**src/rtl/dff_ctrl_pkg.sv**
```systemverilog
// Shared types for the flop-bank controller: opcodes, FSM states, command payload
// and the expected-bank-state helper used for the integrity check.
package dff_ctrl_pkg;

    localparam int unsigned WIDTH = 8;

    typedef enum logic [1:0] {
        OP_LOAD   = 2'b00,
        OP_PRESET = 2'b01,
        OP_CLEAR  = 2'b10,
        OP_READ   = 2'b11
    } op_e;

    typedef enum logic [1:0] {
        IDLE  = 2'b00,
        APPLY = 2'b01,
        CHECK = 2'b10
    } state_e;

    typedef struct packed {
        op_e              op;
        logic [WIDTH-1:0] data;
        logic             id;
    } cmd_t;

    // Bank state a healthy bank must hold after the command is applied
    function automatic logic [WIDTH-1:0] expected_q(input op_e op,
                                                    input logic [WIDTH-1:0] data,
                                                    input logic [WIDTH-1:0] q_prev);
        logic [WIDTH-1:0] res;
        case (op)
            OP_LOAD:   res = data;
            OP_PRESET: res = q_prev | data;
            OP_CLEAR:  res = q_prev & ~data;
            default:   res = q_prev;
        endcase
        return res;
    endfunction

endpackage

```
**src/rtl/arb2_rr.sv**
```systemverilog
// Two-requester round-robin arbiter; the last winner loses the next tie.
module arb2_rr (
    input  logic       clk,
    input  logic       clr_n,
    input  logic [1:0] valid,
    input  logic       en,
    input  logic       accept,
    output logic [1:0] grant_c
);

    logic last_grant;

    always_comb begin
        grant_c = 2'b00;
        if (en) begin
            case (valid)
                2'b01:   grant_c = 2'b01;
                2'b10:   grant_c = 2'b10;
                2'b11:   grant_c = last_grant ? 2'b01 : 2'b10;
                default: grant_c = 2'b00;
            endcase
        end
    end

    // Reset to 1 so requester 0 takes the first tie
    always_ff @(posedge clk or negedge clr_n) begin
        if (!clr_n) begin
            last_grant <= 1'b1;
        end else if (accept) begin
            last_grant <= grant_c[1];
        end
    end

endmodule

```
**src/rtl/dff_bank_ctrl.sv**
```systemverilog
// Shares one external flop bank between two requesters: accept, apply one
// control set for a cycle, then read the bank back and flag any mismatch.
module dff_bank_ctrl
    import dff_ctrl_pkg::*;
(
    input  logic             clk,
    input  logic             clr_n,
    input  logic             req0_valid,
    input  logic [1:0]       req0_op,
    input  logic [WIDTH-1:0] req0_data,
    output logic             req0_ready,
    input  logic             req1_valid,
    input  logic [1:0]       req1_op,
    input  logic [WIDTH-1:0] req1_data,
    output logic             req1_ready,
    output logic             load_o,
    output logic [WIDTH-1:0] d_o,
    output logic [WIDTH-1:0] pre_o,
    output logic [WIDTH-1:0] clr_o,
    input  logic [WIDTH-1:0] q_i,
    output logic             resp_valid,
    output logic             resp_id,
    output logic [WIDTH-1:0] resp_q,
    output logic             resp_err
);

    state_e           state, state_d;
    cmd_t             cmd_q, cmd_d, cmd_sel;
    logic [WIDTH-1:0] q_prev, q_prev_d;
    logic             load_d, resp_valid_d, resp_id_d;
    logic [WIDTH-1:0] d_d, pre_d, clr_d;
    logic [1:0]       valid, grant;
    logic             arb_en, accept;

    assign valid  = {req1_valid, req0_valid};
    assign arb_en = (state == IDLE) && clr_n;
    assign accept = |(grant & valid);

    arb2_rr u_arb (
        .clk     (clk),
        .clr_n   (clr_n),
        .valid   (valid),
        .en      (arb_en),
        .accept  (accept),
        .grant_c (grant)
    );

    assign req0_ready = grant[0];
    assign req1_ready = grant[1];

    always_comb begin
        cmd_sel.id   = grant[1];
        cmd_sel.op   = op_e'(grant[1] ? req1_op : req0_op);
        cmd_sel.data = grant[1] ? req1_data : req0_data;
    end

    always_comb begin
        state_d      = state;
        cmd_d        = cmd_q;
        q_prev_d     = q_prev;
        load_d       = 1'b0;
        d_d          = '0;
        pre_d        = '0;
        clr_d        = '0;
        resp_valid_d = 1'b0;
        resp_id_d    = 1'b0;
        case (state)
            IDLE: begin
                if (accept) begin
                    state_d  = APPLY;
                    cmd_d    = cmd_sel;
                    q_prev_d = q_i;
                    case (cmd_sel.op)
                        OP_LOAD: begin
                            load_d = 1'b1;
                            d_d    = cmd_sel.data;
                        end
                        OP_PRESET: pre_d = cmd_sel.data;
                        OP_CLEAR:  clr_d = cmd_sel.data;
                        default: ;
                    endcase
                end
            end
            APPLY: begin
                state_d      = CHECK;
                resp_valid_d = 1'b1;
                resp_id_d    = cmd_q.id;
            end
            CHECK:   state_d = IDLE;
            default: state_d = IDLE;
        endcase
    end

    always_ff @(posedge clk or negedge clr_n) begin
        if (!clr_n) begin
            state <= IDLE;
        end else begin
            state <= state_d;
        end
    end

    always_ff @(posedge clk or negedge clr_n) begin
        if (!clr_n) begin
            cmd_q      <= '0;
            q_prev     <= '0;
            load_o     <= 1'b0;
            d_o        <= '0;
            pre_o      <= '0;
            clr_o      <= '0;
            resp_valid <= 1'b0;
            resp_id    <= 1'b0;
        end else begin
            cmd_q      <= cmd_d;
            q_prev     <= q_prev_d;
            load_o     <= load_d;
            d_o        <= d_d;
            pre_o      <= pre_d;
            clr_o      <= clr_d;
            resp_valid <= resp_valid_d;
            resp_id    <= resp_id_d;
        end
    end

    // The bank settles on the edge that enters CHECK, so readback is observed live
    assign resp_q   = resp_valid ? q_i : '0;
    assign resp_err = resp_valid && (q_i != expected_q(cmd_q.op, cmd_q.data, q_prev));

endmodule

```
**config.mk**
```make
export PLATFORM = ihp-sg13g2
export DESIGN_NAME = dff_bank_ctrl
export DESIGN_NICKNAME = d
export VERILOG_FILES = /design/src/rtl/dff_ctrl_pkg.sv /design/src/rtl/arb2_rr.sv /design/src/rtl/dff_bank_ctrl.sv
export SDC_FILE = /design/constraint.sdc
export NUM_CORES = 1
export LEC_CHECK = 0
export BUFFER_PORTS_ARGS = -buffer_cell sg13g2_buf_2
export CAP_MARGIN = 20
export CORE_UTILIZATION = 47
export DETAILED_ROUTE_END_ITERATION = 6
export PLACE_DENSITY = 0.78
export SYNTH_ARGS = -nofsm -noshare
export SYNTH_HDL_FRONTEND = slang
export SYNTH_SLANG_ARGS = --single-unit
```
**constraint.sdc**
```tcl
create_clock -name clk -period 0.96 [get_ports clk]
set_input_delay 0.048 -clock clk [delete_from_list [all_inputs] [get_ports clk]]
set_output_delay 0.048 -clock clk [all_outputs]
set_load 0.005 [all_outputs]
```
# Yosys cells after proc, flatten, opt, wreduce, memory -nomap -nowiden
# Cells that the tools add are included.
[totals]
wordCells = 56
reg_bits = 49
out_inout_bits = 38
in_bits = 32
[classes]
bitwise = 4
mux = 23
eq_ne = 10
n_reduce_logical = 7
[op_table]
columns = ["op", "n"]
rows = [
  ["8-bit two-way mux", 11],
  ["8-bit one-hot mux with 3 select lines", 1],
  ["8-bit bitwise AND", 1],
  ["2-bit by 1-bit == test with 1-bit output (second input constant)", 4],
  ["2-bit == test (second input constant)", 4],
  ["2-bit two-way mux", 4],
  ["8-bit inequality test", 1],
  ["8-bit NOT", 1],
  ["8-bit bitwise OR", 1],
  ["2-bit zero test", 3],
  ["2-bit one-hot mux with 3 select lines", 1],
  ["1-bit two-way mux", 5],
  ["2-bit one-hot mux with 2 select lines", 1],
  ["2-bit bitwise AND", 1],
  ["1-bit logical AND", 2],
  ["2-bit inequality test (second input constant)", 1],
  ["2-bit AND reduction", 1],
  ["2-bit OR reduction", 1],
]

# Depth between registers and ports, before layout
# Gate-level depths: netlist of run 1.
[depth]
ltp_word = 8
depth_mapped = 8
mapped_depth_nobuf = 6

# Modules after synthesis
# Synthesis of run 1 repeated with hierarchy kept, for this count alone.
[hier_totals]
hier_cells = 193
area_unflattened_um2 = 4011.6
[by_module_without_submodules]
columns = ["module", "cells_per_inst", "seq_area_each_um2", "n_inst", "area_each_um2"]
rows = [
  ["dff_bank_ctrl", 185, 2351.5, 1, 3893.6],
  ["arb2_rr", 8, 49.0, 1, 117.9],
]

# Worst setup path after synthesis of run 1
# OpenSTA, ideal clock, no wires.
[synth_timing]
path_kind = "flip-flop to flip-flop"
startpoint = "register u_arb.last_grant"
endpoint = "register clr_o[7]"
path_buffers = 2
period_less_slack_ps = 977
required_ps = 833
setup_slack_ps = -17
arrival_ps = 850
setup_time_ps = 127
path_stages_with_launch = 9
cell_sequence = "dfrbpq_1 nand2b_1 nand4_1 buf_4 inv_4 buf_8 and3_1 a21oi_2 nor2_2"
[synth_between]
elab_chain_cells = 8
elab_cells_between_ends = 11
classes_between = "eq/ne (1); mux (8); bitwise (1); reduce/logical (1)"
[synth_rtl]
columns = ["item", "line_no", "text"]
rows = [
  ["from (decl)", "arb2_rr.sv:11", "logic last_grant;"],
  ["from (signal assigned)", "arb2_rr.sv:30", "last_grant <= grant_c[1];"],
  ["2-bit two-way mux (*)", "arb2_rr.sv:19", "2'b11: grant_c = last_grant ? 2'b01 : 2'b10;"],
  ["2-bit one-hot mux with 3 select lines (*)", "arb2_rr.sv:16", "case (valid)"],
  ["2-bit two-way mux (*)", "arb2_rr.sv:15", "if (en) begin"],
  ["named net req1_ready", "dff_bank_ctrl.sv:15", "output logic req1_ready,"],
  ["2-bit two-way mux", "dff_bank_ctrl.sv:53", "cmd_sel.op = op_e'(grant[1] ? req1_op : req0_op);"],
  ["2-bit == test", "dff_bank_ctrl.sv:73", "case (cmd_sel.op)"],
  ["8-bit two-way mux", "dff_bank_ctrl.sv:73", ""],
  ["8-bit two-way mux (*)", "dff_bank_ctrl.sv:69", "if (accept) begin"],
  ["8-bit two-way mux (*)", "dff_bank_ctrl.sv:67", "case (state)"],
  ["named net clr_d[7]", "dff_bank_ctrl.sv:31", "logic [WIDTH-1:0] d_d, pre_d, clr_d;"],
  ["to (signal assigned)", "dff_bank_ctrl.sv:118", "clr_o <= clr_d;"],
  ["to (decl)", "dff_bank_ctrl.sv:19", "output logic [WIDTH-1:0] clr_o,"],
]
# Mark *: on every way through the listed nets, which the timed path passes. The rest lies on a longest branch.
# A chain may end at the register's enable or synchronous reset.

# Worst setup path after layout of run 1
[layout_timing]
startpoint = "register cmd_q[10] in the netlist's numbering"
endpoint = "output resp_err"
[layout_between]
elab_chain_cells = 4
elab_cells_between_ends = 6
classes_between = "eq/ne (3); mux (1); reduce/logical (2)"
[layout_rtl]
columns = ["item", "line_no", "text"]
rows = [
  ["from (decl)", "dff_bank_ctrl.sv:28", "cmd_t cmd_q, cmd_d, cmd_sel;"],
  ["from (signal assigned)", "dff_bank_ctrl.sv:113", "cmd_q <= cmd_d;"],
  ["2-bit == test, or another cell as far along", "dff_ctrl_pkg.sv:31", "case (op)"],
  ["8-bit one-hot mux with 3 select lines (*)", "dff_ctrl_pkg.sv:31", ""],
  ["8-bit inequality test (*)", "dff_bank_ctrl.sv:126", "assign resp_err = resp_valid && (q_i != expected_q(cmd_q.op, cmd_q.data, q_prev));"],
  ["1-bit logical AND (*)", "dff_bank_ctrl.sv:126", ""],
  ["to (decl)", "dff_bank_ctrl.sv:24", "output logic resp_err"],
]
# Mark *: on every way between the ends. The rest lies on a longest branch, timed or not.

==> impl_summary.md, run 1 <==
Run status
The flow ran to the end, but the final reports show violations. The checks that failed: setup timing.

Route
The average via count per standard cell is 5.627. In the routed design, unresolved DRC markers number 0. The detailed router put a total of ~4900 um of wire on Metal2. The routed wire length per instance is approximately 27 um. Summed over all nets, wire length on Metal4 after detailed routing comes to roughly 260 um. The count of nets left with antenna violations once routing finished came out at 0. The routed wire length on Metal3 is 3166 um. The detailed-route wire length is between 8000 and 9000 um. The number of vias after detailed routing is between 1500 and 2000. The first-iteration detailed-routing DRC count is 93. The pre-antenna-repair detailed-routing pass consisted of 4 iterations.

Place
The number of instances in the placed design is around 290. The HPWL after detailed placement is between 6000 and 7000 um. The number of port buffers is 69.

The congestion estimate from routability-driven global placement came to 0.5474.

STA
The largest clock skew in the final design is between 5 and 6 ps. Timing would allow up to ~830 MHz. The share of the cycle needed by the critical path after routing is 124.9%.

The relative slew slack is between 80% and 90%. The total count of max-transition violations in the final report came to 0. The measured slew at the worst slew-check pin is between 200 and 300 ps.

Setup violations remaining at the end of the flow were counted as 40. Setup repair after global routing could not meet its margin everywhere. The number of max-fanout violations in the final report was 0. Setup slack on the critical path of the routed design comes to -239.2 ps.

For the final routed database, the setup TNS stands at -2668 ps. The number of hold-slack violations in the final timing report is 0. The minimum clock period is roughly 1200 ps.

Finish
After filler insertion, the fill cell instance count of the layout stands at 363. The most common library cell in the layout ignoring fill and taps is buf_2. The layout cell share with drive strength beyond 1 is between 30% and 40%. The library cells used most frequently in the layout, excluding fill and tap cells, are buf_2 (71), dfrbpq_1 (46), buf_1 (24). After the last flow step, the layout net total stands at 343. The synthesis-to-finish area growth is 34.18%. Cells fill 66.64% of the core in the end.

The count of cells in the finished layout, fillers not included, comes to approximately 320. The number of antenna diodes in the final layout is 0.

Clock tree
The level count of the clock H-tree is 3. TritonCTS built the clock tree. The clock edge transition at the registers on the reported setup and hold paths is ~50 ps. The CTS buffer count is 9. In this run the deepest clock path goes through 2 buffers. The root buffer cell chosen for the clock tree is buf_4.

The latest clock arrival within the worst-skew pair is ~230 ps. The clock net sink count is 49.

Pwr
The power share of the sequential group is 63.4%. The power density over the cells is about 980 mW/mm^2. The share of total power dissipated in combinational logic is a little over a fifth. Of the total power, the clock network draws between 10% and 20%. The worst ir drop on vdd is between 6 and 7 mV. Net switching is 20.38% of the power. For this design the static power due to leakage is 208.8 nW. The cell internal power dissipation is a little over 0.004 W.

The power dissipated by switching net loads is about 0.0010 W.

Floorplanning
The initial core utilization is around 50%. The width of the die is between 100 and 150 um. Row generation in the floorplan step produced 23 rows. The floorplan step defined a die boundary enclosing approximately 0.016 mm^2. The placeable core area is roughly 0.0079 mm^2. In this run the count of I/O pins placed on the die edge is 70.

The number of tap instances is 0. The die height is approximately 130 um.

Logic synthesis
The mean instance size in the synthesized netlist is roughly 20 um^2. The synthesized design spends more area on one cell type than any other, namely dfrbpq_1. The synthesized netlist net count is ~230. The synthesized cell area is ~0.004 mm^2. The post-synthesis sequential area ratio is roughly three fifths. In this run, synthesis produced a sequential element count of between 40 and 50. After synthesis, the cell types taking the most area are dfrbpq_1 (61%), mux2_1 (6.0%), nor2_1 (3.0%), xor2_1 (3.0%), nor2_2 (2.8%). For this run, the number of Yosys warnings is 1.

The cell count after synthesis came out at 195. Summed over its instances, the top area cell type makes up around three fifths of the synthesized netlist area. The most used flip-flop cell after synthesis is dfrbpq_1. In this run, distinct cell masters in the synthesized netlist total 26.

Setup path
For the worst setup path, the data arrival time is between 1000 and 1500 ps. The startpoint type of the worst setup path is a flip-flop. The critical path required time is 910 ps. The kind of end point of the critical path is an output port. The worst setup path is of the reg -> out kind.

The maximum fanout along the worst path is 5.

Hold path
The type of the most critical hold path is in -> reg.

Global routing
The aggregate global routing overflow is 0. The maximum number of pins on one net before global-route repair is 9. The global-route Metal3 utilization is about a tenth. The initial antenna violation count is 0. The global-route wire length before repair is approximately 13000 um. The number of global-route vias before repair is ~1800.

For this run, global-route usage on Metal2 was measured as ~22%. The layer with the highest usage is Metal2. The overall track demand over capacity in global routing is about 7.5%.

The fraction of Metal4 tracks used by global routing is 0%.

Run
Max-cap violations in this run came to 0.
## area by class of cell
cell class	count	area, um^2	area share (%)
clock inverters	7	38.10	0.7249
clock buffers	9	130.6	2.485
multi-input cells	126	1406	26.75
inverters	13	83.46	1.588
flip-flops and latches	49	2406	45.77
repair buffers	112	1192	22.68
## worst paths after layout
kind	endpoint	start	slack (ps)	depth (start not counted)
max in group asynchronous	pre_o[6]	clr_n	300	4
setup / recovery	resp_err	cmd_q[10]	-240	7
hold / removal	q_prev[0]	q_i[0]	30	2
min in group asynchronous	u_arb.last_grant	clr_n	160	2
setup reg to reg	cmd_q[6]	state[1]	-110	7
hold reg to reg	resp_id	cmd_q[0]	280	1
## metal layers
layer	vias to the layer above	part of all wire [%]
Metal1	925	-
Metal2	795	59
Metal3	58	38
Metal4	0	3.1
Metal5	-	0
## stage by stage
stage	area (um^2)	setup slack, ps	hold WS (ps)	total power [W]
3_5_place_dp	4766	-65.12	263.7	0.004205
5_1_grt	5256	-343.5	3.965	0.005378
4_1_cts	5204	-263.1	16.97	0.005149
2_1_floorplan	3917	0.9955	145.0	0.003860
3_3_place_gp	4766	-49.04	263.7	0.004172
6_report	5256	-239.2	27.72	0.005147
## state kept, by name (all words and copies together) (netlist names)
| signal | flops |
|---|---|
| cmd_q | 11 |
| clr_o | 8 |
| d_o | 8 |
| pre_o | 8 |
| q_prev | 8 |
| state | 2 |
| load_o | 1 |
| resp_id | 1 |
| resp_valid | 1 |
| u_arb.last_grant | 1 |
## synthesized netlist by cell type, types with 7 or more instances
cell      number
a22oi_1        7
nand3b_1       8
nor2_2        10
nand2b_1      10
and2_1        10
nor2_1        16
xor2_1         8
nand3_1        8
mux2_1        13
o21ai_1       10
dfrbpq_1      49
nand2_1        9
inv_1         12
## power by group through the flow
stage | clock network (W) | logic, W | registers [W]
6_report | 0.000812 | 0.00107 | 0.00326
5_1_grt | 0.000921 | 0.00117 | 0.00329
4_1_cts | 0.000843 | 0.00104 | 0.00326
3_5_place_dp | 0 | 0.000913 | 0.00329
3_3_place_gp | 0 | 0.000889 | 0.00328
2_1_floorplan | 0 | 0.000615 | 0.00325
## logic make-up after synthesis
group / after synthesis / share of synthesized area [%]
and+or+nand+nor: 83 / 19.59
DFF: 49 / 61.28
muxes: 13 / 6.022
buffers and inverters: 20 / 4.400
xor gates and xnor gates: 8 / 2.965
AOI/OAI and AO/OA: 22 / 5.737
## repair_timing
item / in CTS / in global routing
setup buffers: 8 / 1
pin swaps: 26 / 7
gates cloned: 0 / 0
gates resized for setup: 32 / 6
endpoints found under the setup margin: 48 / 48
hold buffers: 0 / 0
## critical path, stage by stage, from the launching register on
cell	delay, ps
dfrbpq_2	210
buf_2	100
nand2b_1	70
nand3_1	90
xor2_1	130
nor4_2	150
a21oi_1	80
buf_2	90
Power figures use the tool's default switching activity.
==> run 2: changes to the inputs <==
PLACE_DENSITY = 0.88   (was 0.78)
==> run 2 against run 1 <==
Net effect:
- the flow still finishes with violations (setup timing)
- highest routed layer unchanged
- maximum frequency down 2.2%
- clock skew grew 0.73 ps
- combinational power barely moved
- flip-flop and latch count unchanged
- non-clock buffer count fell by 3
==> impl_summary.md, run 2 (synthesized netlist as in run 1, its figures left out) <==
Run
The number of maximum-capacitance constraint violations is 0 (unchanged).

Finish
Leaving out fill and tap cells, the most frequent cell in the layout is buf_2. The total number of nets in the final design is 340 (-0.87%). The final instance count without filler cells came to 313 (-0.95%). More flip-flops sit in one register than any other, and that register is cmd_q. The layout cell share with drive strength beyond 1 is 41.21% (+2.6 points). The footprint of the multi-input gates is 0.001428 mm^2 (+1.5%). The library cells used most frequently in the layout, excluding fill and tap cells, are buf_2 (71), dfrbpq_1 (46), buf_1 (20). The number of filler instances in the final layout was 367 (+1.1%). The footprint of the flip-flops and latches is 0.002406 mm^2 (unchanged). Relative to the synthesized area, the layout overhead comes to 35.16%. The antenna diode count is 0 (unchanged). The flip-flop count of the largest register after layout came to 11 (unchanged). The utilization after layout is 67.13% (+0.48 points).

Clock tree
The maximum clock insertion buffer count is 2 (unchanged). The latest clock arrival within the worst-skew pair was 230 ps (about the same). The CTS buffer count was 9 (unchanged). In this run the clock root is driven by a buf_4. The clock edge transition at the registers on the reported setup and hold paths is 50 ps (about the same). The clock net sink count is 49 (unchanged). The level count of the clock H-tree was 3 (unchanged). The clock tree from TritonCTS is built. The number of hold buffers added after cts is 0 (unchanged).

Route
The remaining antenna violation count after routing is 0 (unchanged). The detailed-routing wirelength on Metal2 is 4949 um (about the same). The amount of wire on Metal4 after detailed routing is 197 um (-25%). The number of optimization iterations in the first detailed-route pass was 5 (+1). The first-iteration detailed-routing DRC count is 85 (-8.6%). The routed wire length per instance was 26.97 um (+1.7%). The number of vias after detailed routing is 1791 (+0.73%).

The detailed-route wire length was 8441 um (+0.78%). The routed wire length on Metal3 is 3295 um (+4.1%). The average via count per standard cell came to 5.722 (+1.7%). The post-detailed-route DRC marker count is 0 (unchanged).

Setup path
The setup path with the least slack is of type reg -> out. The slack of the worst reg-to-reg path is -120 ps (about the same). The maximum fanout along the worst path is 8 (+3). The worst setup path is launched from a flip-flop. The critical path required time came to 910 ps (about the same). The critical path arrival is 1180 ps (+30 ps). The worst setup path is captured at an output port.

Floorplanning
The die height is 126.3 um (unchanged). The area of the die came to 0.01595 mm^2 (unchanged). The placeable core area is 0.007887 mm^2 (unchanged). The width of the die is 126.3 um (unchanged). The number of placement rows is 23 (unchanged). The number of tap instances is 0 (unchanged). The number of placed I/O pins is 70 (unchanged). The initial core utilization was 49.67% (unchanged).

Global routing
The number of global-route vias before repair is 1814 (-1.6%). The initial antenna violation count is 0 (unchanged). The global-route wire length before repair is 12540 um (-2.9%).

The overall track demand over capacity in global routing is 7.290% (-0.26 points). The aggregate global routing overflow is 0 (unchanged). The maximum number of pins on one net before global-route repair is 9 (unchanged).

Pwr
The leakage dissipation is 204.9 nW (-1.9%). The power density over the cells came to 979.2 mW/mm^2 (about the same). The worst ir drop on vdd was 14.51 mV (+130%).

STA
The number of hold-slack violations in the final timing report is 0 (unchanged). The share of the cycle needed by the critical path after routing is 127.8% (+2.8 points). Setup repair after global routing could not meet its margin everywhere.

The total count of max-transition violations in the final report is 0 (unchanged). The minimum clock period is 1227 ps (+27.34 ps). The upper clock frequency limit is 815.3 MHz (-2.2%). The relative slew slack is 90.27% (+0.77 points). The measured slew at the worst slew-check pin is 244.0 ps (-19.37 ps). The number of max-fanout violations in the final report is 0 (unchanged). The final number of setup-violating endpoints is 33 (-18%).

The largest clock skew in the final design came to 6.078 ps (+0.7274 ps). The final worst setup slack came to -266.5 ps (-27.34 ps).

Hold path
The type of the most critical hold path is in -> async.

Run status
The flow ran to the end, but the final reports show violations. The final reports fail on setup timing.

Place
The estimated wirelength of the detail-placed design is 6185 um (+2.7%). The global placer's final weighted congestion came to 0.5678 (+3.7%). The number of port buffers was 69 (unchanged). The number of instances in the placed design is 287 (-1.7%).
run 2: cell count changes in the layout (fill, tap and decap cells not counted):
cell,delta
nor2_2,+6
nor2_1,-6
buf_1,-4
buf_16,+1
run 2: through the flow:
stage,setup TNS [ps],power (W),setup WS (ps),hold WS [ps],area [um^2]
CTS,-1322,0.005137,-266.4,15.01,5151
detailed placement,-1026,0.004199,-80.20,264.9,4721
finish,-1503,0.005184,-266.5,25.35,5294
global placement,-51.44,0.004155,-51.44,262.8,4721
floorplan,0,0.003860,0.9955,145.0,3917
global route,-4312,0.005373,-343.2,12.95,5294
run 2: power by group:
part | internal (W) | switching (W)
registers | 0.00312 | 0.000152
logic | 0.000624 | 0.000469
clock network | 0.000367 | 0.000448
run 2: path summary, 6_finish.rpt:
| check | startpoint | endpoint | depth (start not counted) |
|---|---|---|---|
| min reg2reg | cmd_q[0] | resp_id | 1 |
| max | cmd_q[10] | resp_err | 7 |
| min | clr_n | cmd_q[10] | 1 |
| max reg2reg | state[0] | cmd_q[9] | 7 |
| min in group clk | q_i[5] | q_prev[5] | 2 |
| max in group asynchronous | clr_n | d_o[6] | 4 |
run 2: worst max-delay path, cell delays in order, from the launching register on:
cell	delay [ps]
dfrbpq_2	220
buf_8	90
nand2b_1	70
nand3_1	100
xor2_1	120
nor4_2	160
a21oi_1	90
buf_2	90
run 2: layout make-up:
class                   count  share of cell area [%]
repair buffers            109                   22.82
multi-input cells         126                   26.97
flip-flops and latches     49                   45.44
clock buffers               9                   2.467
clock inverters             7                  0.7197
inverters                  13                   1.576
run 2: timing repair:
| item | CTS | global route |
|---|---|---|
| pin swaps | 27 | 12 |
| resized for setup | 23 | 22 |
| endpoints found under the setup margin | 35 | 49 |
| setup buffers | 7 | 6 |
run 2: routing by layer:
layer | GRT usage (%) | part of all wire (%)
Metal5 | 0 | 0
Metal4 | 0 | 2.3
Metal3 | 10.52 | 39
Metal2 | 19.81 | 59
